===== src/rtl/npu_pkg.sv =====
// Shared constants and types for the NPU intranet mover and its requantizer.
// Lane count, activation/accumulator widths, read latency and the mover FSM states.
package npu_pkg;
    localparam int INTRA_LANES = 4;
    localparam int LANE_W      = 2;
    localparam int ACT_WIDTH   = 8;
    localparam int ACC_WIDTH   = 32;
    localparam int RD_LAT      = 1;

    typedef enum logic [1:0] {
        ST_IDLE  = 2'd0,
        ST_RUN   = 2'd1,
        ST_DRAIN = 2'd2,
        ST_DONE  = 2'd3
    } intra_state_e;
endpackage


===== src/rtl/npu_requant.sv =====
// Combinational requantizer: arithmetic shift, optional ReLU, saturate int32 to int8.
// Shared with the SIMD path, so it carries no state.
module npu_requant
    import npu_pkg::*;
(
    input  logic [ACC_WIDTH-1:0] acc_i,
    input  logic [4:0]           shift_i,
    input  logic                 relu_en_i,
    output logic [ACT_WIDTH-1:0] act_o
);
    logic signed [ACC_WIDTH-1:0] shifted;

    always_comb begin
        shifted = $signed(acc_i) >>> shift_i;
        act_o   = '0;
        if (relu_en_i && (shifted < 32'sd0)) begin
            act_o = '0;
        end else if (shifted > 32'sd127) begin
            act_o = 8'h7f;
        end else if (shifted < -32'sd128) begin
            act_o = 8'h80;
        end else begin
            act_o = shifted[ACT_WIDTH-1:0];
        end
    end
endmodule


===== src/rtl/npu_intranet_mover.sv =====
// Moves int32 accumulators from the O-buffer banks into the A-buffer banks as packed int8x4,
// answering the controller's intranet start/end handshake.
module npu_intranet_mover
    import npu_pkg::*;
#(
    parameter int ARRAY_N    = 4,
    parameter int ADDR_WIDTH = 32,
    parameter int LEN_WIDTH  = 16,
    localparam int IDX_W     = (ARRAY_N > 1) ? $clog2(ARRAY_N) : 1
) (
    input  logic                  clk_i,
    input  logic                  rst_i,
    input  logic                  intranet_on_i,
    input  logic                  intra_sig_start_i,
    input  logic [ADDR_WIDTH-1:0] intra_o_base_addr_i,
    input  logic [ADDR_WIDTH-1:0] intra_a_base_addr_i,
    input  logic [LEN_WIDTH-1:0]  len_i,
    input  logic [4:0]            shift_i,
    input  logic                  relu_en_i,
    output logic                  intra_sig_end_o,
    output logic                  busy_o,
    output logic                  o_rd_en_o,
    output logic [IDX_W-1:0]      o_ram_idx_o,
    output logic [ADDR_WIDTH-1:0] o_read_addr_o,
    input  logic [31:0]           data_in_o_bram_i,
    output logic [31:0]           a_ram_w_data_o,
    output logic [ADDR_WIDTH-1:0] a_ram_w_addr_o,
    output logic [ARRAY_N-1:0]    a_ram_w_en_o
);
    // Handshake: a one-cycle start is taken only in IDLE with intranet_on_i high (otherwise
    // dropped); busy_o is high from the cycle after acceptance through the one-cycle end pulse.
    intra_state_e state, state_nxt;

    logic [ADDR_WIDTH-1:0] o_base_q, a_base_q;
    logic [LEN_WIDTH-1:0]  len_q, word_q, rd_word_q;
    logic [4:0]            shift_q;
    logic                  relu_q;
    logic [IDX_W-1:0]      bank_q, rd_bank_q;
    logic [LANE_W-1:0]     lane_q, rd_lane_q;
    logic                  drain_q, rd_vld_q;
    logic [23:0]           pack_q;
    logic [ACT_WIDTH-1:0]  act;
    logic                  accept, last_lane, last_word, last_rd;

    assign accept    = (state == ST_IDLE) && intranet_on_i && intra_sig_start_i;
    assign last_lane = (lane_q == LANE_W'(INTRA_LANES - 1));
    assign last_word = (word_q == len_q - LEN_WIDTH'(1));
    assign last_rd   = last_lane && last_word && (bank_q == IDX_W'(ARRAY_N - 1));

    always_ff @(posedge clk_i or posedge rst_i) begin
        if (rst_i) state <= ST_IDLE;
        else       state <= state_nxt;
    end

    always_comb begin
        state_nxt = state;
        unique case (state)
            ST_IDLE:  if (accept) state_nxt = (len_i == '0) ? ST_DONE : ST_RUN;
            ST_RUN:   if (last_rd) state_nxt = ST_DRAIN;
            ST_DRAIN: if (drain_q) state_nxt = ST_DONE;
            ST_DONE:  state_nxt = ST_IDLE;
            default:  state_nxt = ST_IDLE;
        endcase
    end

    always_comb begin
        o_rd_en_o       = (state == ST_RUN);
        o_ram_idx_o     = o_rd_en_o ? bank_q : '0;
        o_read_addr_o   = o_rd_en_o ? (o_base_q + (ADDR_WIDTH'(word_q) << 2) + ADDR_WIDTH'(lane_q)) : '0;
        intra_sig_end_o = (state == ST_DONE);
        busy_o          = (state != ST_IDLE);
    end

    // Configuration latch and bank/word/lane read counters (lane innermost, bank outermost).
    always_ff @(posedge clk_i or posedge rst_i) begin
        if (rst_i) begin
            o_base_q <= '0;
            a_base_q <= '0;
            len_q    <= '0;
            shift_q  <= '0;
            relu_q   <= 1'b0;
            bank_q   <= '0;
            word_q   <= '0;
            lane_q   <= '0;
            drain_q  <= 1'b0;
        end else begin
            if (accept) begin
                o_base_q <= intra_o_base_addr_i;
                a_base_q <= intra_a_base_addr_i;
                len_q    <= len_i;
                shift_q  <= shift_i;
                relu_q   <= relu_en_i;
                bank_q   <= '0;
                word_q   <= '0;
                lane_q   <= '0;
            end else if (state == ST_RUN) begin
                lane_q <= lane_q + 1'b1;
                if (last_lane) begin
                    if (last_word) begin
                        word_q <= '0;
                        bank_q <= bank_q + 1'b1;
                    end else begin
                        word_q <= word_q + 1'b1;
                    end
                end
            end
            drain_q <= (state == ST_DRAIN) ? ~drain_q : 1'b0;
        end
    end

    npu_requant u_requant (
        .acc_i     (data_in_o_bram_i),
        .shift_i   (shift_q),
        .relu_en_i (relu_q),
        .act_o     (act)
    );

    // Read-return pipeline: tags follow each read by one cycle to meet its data.
    always_ff @(posedge clk_i or posedge rst_i) begin
        if (rst_i) begin
            rd_vld_q       <= 1'b0;
            rd_bank_q      <= '0;
            rd_word_q      <= '0;
            rd_lane_q      <= '0;
            pack_q         <= '0;
            a_ram_w_data_o <= '0;
            a_ram_w_addr_o <= '0;
            a_ram_w_en_o   <= '0;
        end else begin
            rd_vld_q     <= o_rd_en_o;
            rd_bank_q    <= bank_q;
            rd_word_q    <= word_q;
            rd_lane_q    <= lane_q;
            a_ram_w_en_o <= '0;
            if (rd_vld_q) begin
                for (int i = 0; i < INTRA_LANES - 1; i++) begin
                    if (rd_lane_q == LANE_W'(i)) pack_q[i*ACT_WIDTH +: ACT_WIDTH] <= act;
                end
                if (rd_lane_q == LANE_W'(INTRA_LANES - 1)) begin
                    a_ram_w_en_o   <= ARRAY_N'(1) << rd_bank_q;
                    a_ram_w_addr_o <= a_base_q + ADDR_WIDTH'(rd_word_q);
                    a_ram_w_data_o <= {act, pack_q};
                end
            end
        end
    end
endmodule


===== config.mk =====
export PLATFORM = ihp-sg13g2
export DESIGN_NAME = npu_intranet_mover
export DESIGN_NICKNAME = d
export VERILOG_FILES = /design/src/rtl/npu_pkg.sv /design/src/rtl/npu_requant.sv /design/src/rtl/npu_intranet_mover.sv
export SDC_FILE = /design/constraint.sdc
export NUM_CORES = 1
export LEC_CHECK = 0
export BUFFER_PORTS_ARGS = -buffer_cell sg13g2_buf_2
export CORE_ASPECT_RATIO = 0.75
export CORE_MARGIN = 25
export CORE_UTILIZATION = 60
export CTS_BUF_LIST = sg13g2_buf_4
export CTS_CLUSTER_DIAMETER = 60
export CTS_CLUSTER_SIZE = 7
export DETAILED_ROUTE_END_ITERATION = 6
export PLACE_DENSITY = 0.95
export SLEW_MARGIN = 20
export SYNTH_ARGS = -nofsm -noshare
export SYNTH_HDL_FRONTEND = slang
export SYNTH_SLANG_ARGS = --single-unit

===== constraint.sdc =====
create_clock -name clk_i -period 8.2 [get_ports clk_i]
set_input_delay 1.64 -clock clk_i [delete_from_list [all_inputs] [get_ports clk_i]]
set_output_delay 1.64 -clock clk_i [all_outputs]
set_load 0.02 [all_outputs]

# After elaboration in Yosys (flattened, before gate mapping)
# Index checks and enable logic that the tools add are counted.
# W data, S select, Z words.
[word_totals] word_cells=87 input_bits=122 reg_bits=222 output_inout_bits=105
[classes] bitwise=1 n_reduce_logical=19 muxes=23 n_addsub=7 n_eq_ne=12 order_cmp=3 shift=2
[op_table] operator="$mux W16" n=4
[op_table] operator="$add A32 B16 Y32" n=1
[op_table] operator="$add A32 B18 Y32" n=1
[op_table] operator="$add A32 B2 Y32" n=1
[op_table] operator="$gt A32 B8 Y1 const B" n=1
[op_table] operator="$lt A32 B1 Y1 const B" n=1
[op_table] operator="$lt A32 B8 Y1 const B" n=1
[op_table] operator="$mux W32" n=1
[op_table] operator="$sshr A32 B5 Y32" n=1
[op_table] operator="$mux W8" n=3
[op_table] operator="$mux W2" n=11
[op_table] operator="$add A16 B1 Y16 const B" n=1
[op_table] operator="$eq A16 B16 Y1" n=1
[op_table] operator="$logic_not A16 Y1" n=1
[op_table] operator="$sub A16 B1 Y16 const B" n=1
[op_table] operator="$eq A2 B2 Y1 const B" n=6
[op_table] operator="$reduce_and A2 Y1" n=5
[op_table] operator="$mux W4" n=2
[op_table] operator="$pmux W2 S4" n=1
[op_table] operator="$reduce_bool A2 Y1" n=4
[op_table] operator="$reduce_and A3 Y1" n=2
[op_table] operator="$logic_and A1 B1 Y1" n=5
[op_table] operator="$add A2 B1 Y2 const B" n=2
[op_table] operator="$eq A2 B1 Y1 const B" n=2
[op_table] operator="6 further kinds" n=8

# Logic depth before layout (Yosys ltp)
# Gate-level depths: netlist (run 1).
[logic_depth] depth_word=6 mapped_depth=15 ltp_nobuf=10

# Cells and area by module
# Synthesis (run 1) repeated with hierarchy kept, for this count alone.
[hier_totals] hier_cells=1267 area_unflattened_um2=23762.6
[by_module_without_submodules] mod="npu_intranet_mover" instances=1 cells_each=1038 seq_area_each_um2=10875.5 area_each_um2=20230.1
[by_module_without_submodules] mod="npu_requant" instances=1 cells_each=229 seq_area_each_um2=0.0 area_each_um2=3532.5

# Worst setup path before layout (run 1)
# OpenSTA, ideal clock, no wires.
[synth_path] kind="register to output" from="reg lane_q[1]" to="out o_read_addr_o[31]" stages_incl_launch_ff=15 required_ns=6.560 path_buffers=4 slack_ns=4.767 arrival_time_ns=1.793 cell_sequence="dfrbpq_1 -> buf_8 -> a22oi_1 -> o21ai_1 -> a21o_1 -> nand3_1 -> a21oi_1 -> buf_2 -> a221oi_1 -> buf_4 -> nor4_2 -> nand3_1 -> buf_2 -> or3_1 -> a21oi_1"
[synth_via] elab_chain_len=2
[synth_lines] element="from (decl)" line_no="npu_intranet_mover.sv:39" source="logic [LANE_W-1:0] lane_q, rd_lane_q;"
[synth_lines] element="from (signal assigned)" line_no="npu_intranet_mover.sv:97" source="lane_q <= lane_q + 1'b1;"
[synth_lines] element="$add A32 B2 Y32" line_no="npu_intranet_mover.sv:69" source="o_read_addr_o = o_rd_en_o ? (o_base_q + (ADDR_WIDTH'(word_q) << 2) + ADDR_WIDTH'(lane_q)) : '0;"
[synth_lines] element="$mux W32" line_no="npu_intranet_mover.sv:69"
[synth_lines] element="to (decl)" line_no="npu_intranet_mover.sv:24" source="output logic [ADDR_WIDTH-1:0] o_read_addr_o,"
# Every way passes these cells.

# Worst setup path after layout (run 1)
[layout_path] from="reg lane_q[0]" to="out o_read_addr_o[30]"
# Same word-level chain as after synthesis.

==> results of run 1 <==
## cell type report
type | instances | share of cell area
Clock buffer | 41 | 0.0230
Multi-Input combinational cell | 967 | 0.436
Inverter | 35 | 0.00735
Clock inverter | 1 | 0.000280
Timing Repair Buffer | 351 | 0.114
Sequential cell | 222 | 0.420
## power groups by stage
stage | clock network (µW) | logic, µW | registers (µW)
after global placement | 0 | 1590 | 2290
after global routing | 465 | 1810 | 2340
after floorplan | 0 | 1140 | 2310
final | 422 | 1670 | 2300
after CTS | 426 | 1660 | 2300
after detailed placement | 0 | 1650 | 2320
## per-layer routing
metal,share of wire,vias up
Metal1,-,5370
Metal2,0.51,4922
Metal3,0.45,421
Metal4,0.044,12
Metal5,0.0011,-
## placed cells by master, fill, tap and decap left out, types with 20 or more instances in the layout
cell type / count
buf_2: 226
dfrbpq_1: 222
nand2_1: 155
mux2_1: 141
o21ai_1: 129
buf_1: 125
nor2_1: 111
a21oi_1: 66
xnor2_1: 64
buf_4: 41
xor2_1: 39
nand3_1: 38
inv_1: 35
mux4_1: 28
nor3_1: 25
and2_1: 25
nor2b_1: 20
## registers in the layout, summed over array words and instances (netlist names)
register	count
a_base_q	32
a_ram_w_addr_o	32
a_ram_w_data_o	32
a_ram_w_en_o	4
bank_q	2
drain_q	1
lane_q	2
len_q	16
o_base_q	32
pack_q	24
rd_bank_q	2
rd_lane_q	2
rd_vld_q	1
rd_word_q	16
relu_q	1
shift_q	5
state	2
word_q	16
## cell families after synthesis
logic type,after synthesis
AO/OA/AOI/OAI,234
flip-flops,222
XOR/XNOR,103
AND/OR/NAND/NOR,461
multiplexers,169
buffers and inverters,131
## per-stage QoR
stage	area, µm²	utilization	cells
after detailed placement	25300	0.672	1575
after global placement	25300	0.672	1575
after CTS	25900	0.688	1617
after floorplan	23200	-	1320
after global routing	25900	0.688	1617
final	25900	0.688	1617
## worst max path at each step
stage          slack [ns]  depth (start not counted)                 endpoint
3_3_place_gp         4.49                         11        o_read_addr_o[30]
5_1_grt              3.70                         11        o_read_addr_o[31]
2_1_floorplan        2.59                          1  a_base_q[0]$_DFFE_PP0P_
3_5_place_dp         4.37                         11        o_read_addr_o[31]
4_1_cts              3.95                         11        o_read_addr_o[31]
6_report             3.91                         11        o_read_addr_o[30]
==> reports/metrics.yaml, run 1 <==
grt:
  busiest_layer: "Metal2"
  grtUsagemetal3: 0.168
  grt_use_total: 0.104
  grt_use_metal4: 0.00468
  grt_max_degree: 9
  grt_pass1_vias: 10693
  global_route.usage.metal2: 0.254
  grt_antenna_before_repair: 0
  overflow: 0
  grt_pass1_wl_mm: 75.3
critical_path:
  slowest_stage: "nand3_1"
  cp_num_buf_inv: 1
  r2r_slack_ns: 5.20
  reg2reg_to: "pack_q[20]$_DFFE_PP0P_"
  path_max_fanout: 8
  end_kind: "primary output"
  worst_ep_arrival_time_ns: 2.65
  critPathKind: "register to primary output"
  reg2reg_depth: 13
  worst-endpoint-required_ns: 6.56
  start_kind: "register"
  cp_cell_sequence: "a22oi_1, o21ai_1, a21o_1, nand3_1, a21oi_1, a221oi_1, nor4_2, nand3_1, or3_1, a21oi_1, buf_2"
  crit_family: "compound AO/OA/AOI/OAI gates"
  cp-startpoint: "lane_q[0]$_DFFE_PP0P_"
  reg2reg_from: "shift_q[0]$_DFFE_PP0P_"
  max_stage_delay_ns: 0.30
final_layout:
  syn_to_final_growth_pct: 11.6
  diodes: 0
  register_area_um2: 10900
  nNetsFinal: 1740
  nFillCells: 1711
  drive_above_1_share: 0.170
  multi_input_area_um2: 11300
logic_synthesis:
  synth.avg_cell_area_um2: 17.6
  yosysWarningCount: 1
  muxShareOfSynthArea: 0.156
  synth_nets: 1442
  synthXorXnorAreaFrac: 0.0644
  synth_comb_area_leader: "simple AND/OR/NAND/NOR gates"
  synthTopCellsByArea: "dfrbpq_1 47%, mux2_1 11%, o21ai_1 5.0%"
  synthTopCellsByCount: "222 x dfrbpq_1, 155 x nand2_1, 141 x mux2_1"
  ys_seq_elements: 222
  synth.distinct_cells: 34
  synth.most_common_cell: "dfrbpq_1"
  synth_area_um2: 23200
  synth_compound_area_frac: 0.0971
  synth_seq_area_share: 0.468
  synth-main-ff-cell: "dfrbpq_1"
  synth.top_cell.area_share: 0.468
  yosysTopAreaCell: "dfrbpq_1"
  netlist_instances: 1320
  yosys.area_share.simple: 0.169
worst_hold_path:
  min_path_cells: 0
  hold_class: "register to register"
  hold_end: "rd_bank_q[1]$_DFF_PP0_"
  min-delay-start: "bank_q[1]$_DFFE_PP0P_"
clock_network:
  cts_resized: 0
  cts_tree: "built"
  htree_levels: 3
  postCtsSetupRepairBufs: 0
  clock_path_buffers: 3
  cts_num_sinks: 222
  cts_buffers: 41
  path_clk_slew_ns: 0.05
  root_buffer: "buf_4"
  cts_hold_buf: 0
  clock_latency_ns: 0.38
floorplan:
  num_rows: 44
  die_w_um: 277
  coreArea_um2: 37700
  initial_utilization: 0.616
  nWellTaps: 0
  ios: 227
  dieArea_um2: 61100
  fp.dieH_um: 220
drt:
  metal3_length_mm: 22.4
  metal2_length_mm: 25.2
  vias: 10725
  wl_per_cell_um: 30.9
  drc: 0
  dr.pass1.iters: 5
  viasPerCell: 6.63
  drt-initial-drc-count: 826
  dr_wl_metal4_mm: 2.18
  totalWireLength_mm: 49.9
  ant_nets: 0
power_and_ir_drop:
  p_sw_frac: 0.318
  p_seq_frac: 0.524
  combPwrFrac: 0.380
  p_int_uw: 3000
  cellLeakagePower_uw: 0.903
  pwr-share-clk: 0.096
  p_switching_uw: 1390
  p_per_area_nw_per_um2: 169
  total_power_uw: 4390
  ir_worst_vdd_v: 0.00311
sta:
  fin_skew_ns: 0.0241
  setup_ws_ns: 3.91
  slew_violations: 0
  setup_viol: 0
  fin_crit_ns: 4.29
  holdWs_ns: 0.262
  fmax_ghz: 0.233
  finalSetupTns_ns: 0
  rsz0062_at_grt: "no"
  drv_fanout: 0
  slew_headroom: 0.771
  tightest_slew_ns: 0.575
  layout_worst_path_cycle_share: 0.523
  hold_violations: 0
place:
  io_buffers: 226
  gp_congestion: 0.580
  hpwl_mm: 40.5
  dp_slack_ns: 4.37
run:
  maxCapViolations: 0
outcome:
  status: "completed"
No activity file was read; power rests on OpenSTA's default activity.
==> run 2: changes to the inputs <==
Settings changed: CORE_UTILIZATION 60 to 53, PLACE_DENSITY 0.95 to 0.89.
Clock period 8.2 ns to 3.8 ns, I/O delays scaled along.
==> reports/metrics.yaml, run 2 (synthesized netlist as in run 1, its figures left out) <==
place:
  dp.cells: 1573  # -0.13%
  io_buffers: 226  # unchanged
  hpwl_mm: 40.5  # +0.15%
  gp_congestion: 0.570  # -1.9%
grt:
  grt_pass1_wl_mm: 76.6  # +1.7%
  grt_pass1_vias: 10832  # +1.3%
  grt_use_total: 0.0951  # -0.00900
  overflow: 0  # unchanged
  grt_max_degree: 9  # unchanged
  grt_antenna_before_repair: 0  # unchanged
power_and_ir_drop:
  pwr-share-clk: 0.108  # +0.012
  ir_worst_vdd_v: 0.00741  # +140%
  p_sw_frac: 0.316  # -0.00198
  combPwrFrac: 0.374  # -0.006
  p_int_uw: 6540  # +120%
  cellLeakagePower_uw: 1.20  # +33%
  p_switching_uw: 3020  # +120%
  p_per_area_nw_per_um2: 367  # +120%
  p_seq_frac: 0.518  # -0.006
final_layout:
  fin_cells: 1628  # +0.68%
  diodes: 0  # unchanged
  final_cell_mix: "229 x buf_2, 222 x dfrbpq_1, 155 x nand2_1, 141 x mux2_1, 129 x o21ai_1"
  nFillCells: 2167  # +27%
  multi_input_area_um2: 11300  # unchanged
  nNetsFinal: 1740  # unchanged
  layout_commonest_cell: "buf_2"
  register_area_um2: 10900  # unchanged
  syn_to_final_growth_pct: 12.3
  drive_above_1_share: 0.179  # +0.00868
floorplan:
  num_rows: 47  # +6.8%
  nWellTaps: 0  # unchanged
  ios: 227  # unchanged
  initial_utilization: 0.542  # -0.0738
  coreArea_um2: 42800  # +14%
  dieArea_um2: 67500  # +10%
  die_w_um: 292  # +5.2%
  fp.dieH_um: 231  # +4.9%
critical_path:
  path_max_fanout: 8  # unchanged
  worst-endpoint-required_ns: 3.04  # -3.52 ns
  crit_family: "compound AO/OA/AOI/OAI gates"
  worst_ep_arrival_time_ns: 2.58  # -0.07 ns
  critPathKind: "register to primary output"
  end_kind: "primary output"
  start_kind: "register"
  cp_num_buf_inv: 1  # unchanged
  max_stage_delay_ns: 0.29  # about the same
  cp_cell_sequence: "a22oi_1, o21ai_1, a21o_1, nand3_1, a21oi_1, a221oi_1, nor4_2, nand3_1, or3_1, a21oi_1, buf_2"
  slowest_stage: "nor4_2"
run:
  maxCapViolations: 0  # unchanged
sta:
  fin_skew_ns: 0.0191  # -0.00507 ns
  setup_viol: 0  # unchanged
  drv_fanout: 0  # unchanged
  tightest_slew_ns: 0.604  # +0.0289 ns
  finalSetupTns_ns: 0  # unchanged
  rsz0062_at_grt: "no"
  hold_violations: 0  # unchanged
  fmax_ghz: 0.300
  slew_violations: 0  # unchanged
  layout_worst_path_cycle_share: 0.878
  slew_headroom: 0.759  # -0.0115
  fin_crit_ns: 3.34
clock_network:
  root_buffer: "buf_4"
  cts_tree: "built"
  htree_levels: 3  # unchanged
  postCtsSetupRepairBufs: 0  # unchanged
  cts_num_sinks: 222  # unchanged
  clock_latency_ns: 0.38  # about the same
  cts_buffers: 43  # +4.9%
  clock_path_buffers: 3  # unchanged
  path_clk_slew_ns: 0.05  # about the same
  cts_resized: 0  # unchanged
  cts_hold_buf: 0  # unchanged
outcome:
  status: "completed"
drt:
  totalWireLength_mm: 50.1  # +0.37%
  vias: 10662  # -0.59%
  viasPerCell: 6.55  # -1.3%
  drt-initial-drc-count: 805  # -2.5%
  drc: 0  # unchanged
  ant_nets: 0  # unchanged
  wl_per_cell_um: 30.8  # -0.30%
  dr.pass1.iters: 5  # unchanged
worst_hold_path:
  hold_class: "register to register"
## run 2: cell count changes in the layout (fill, tap and decap cells not counted)
cell / change
inv_4: +2
buf_2: +3
buf_1: -5
buf_4: +8
inv_2: +3
## run 2: layout make-up
class	count	area share
Clock buffer	49	0.0273
Clock inverter	6	0.00188
Inverter	35	0.00738
Multi-Input combinational cell	967	0.433
Sequential cell	222	0.417
Timing Repair Buffer	349	0.113
## run 2: power groups by stage
stage / clock, µW / sequential [µW] / combinational, µW
after floorplan: 0 / 4960 / 2460
after global placement: 0 / 4950 / 3440
after detailed placement: 0 / 4990 / 3550
after CTS: 1040 / 4950 / 3570
after global routing: 1140 / 5030 / 3890
final: 1030 / 4950 / 3580
## run 2: routing by layer
layer,wire length [µm],up-vias,global-route usage
Metal5,122,-,0
Metal3,22900,277,0.156
Metal1,-,5396,-
Metal4,1410,22,0.00189
Metal2,25600,4967,0.230
## run 2: path summary, 6_finish.rpt
path	slack, ns	from	endpoint	depth (start not counted)
worst max-delay path	0.46	lane_q[0]$_DFFE_PP0P_	o_read_addr_o[31]	11
worst min-delay path	0.25	bank_q[1]$_DFFE_PP0P_	rd_bank_q[1]$_DFF_PP0_	0
worst max register to register	1.11	shift_q[1]$_DFFE_PP0P_	pack_q[21]$_DFFE_PP0P_	13
worst min register to register	0.25	bank_q[1]$_DFFE_PP0P_	rd_bank_q[1]$_DFF_PP0_	0
max in group asynchronous	2.10	rst_i	a_ram_w_data_o[18]$_DFFE_PP0P_	7
min in group asynchronous	0.77	rst_i	shift_q[0]$_DFFE_PP0P_	3
## run 2: per-stage QoR
stage	power (µW)	worst slack (ns)	area, µm²	utilization	hold WS, ns
finish	9560	0.463	26100	0.609	0.245
CTS	9560	0.424	26100	0.609	0.249
floorplan	7430	0.927	23200	-	0.191
detailed placement	8540	0.836	25300	0.591	0.240
global route	10100	0.167	26100	0.609	0.259
global placement	8380	0.964	25300	0.591	0.237
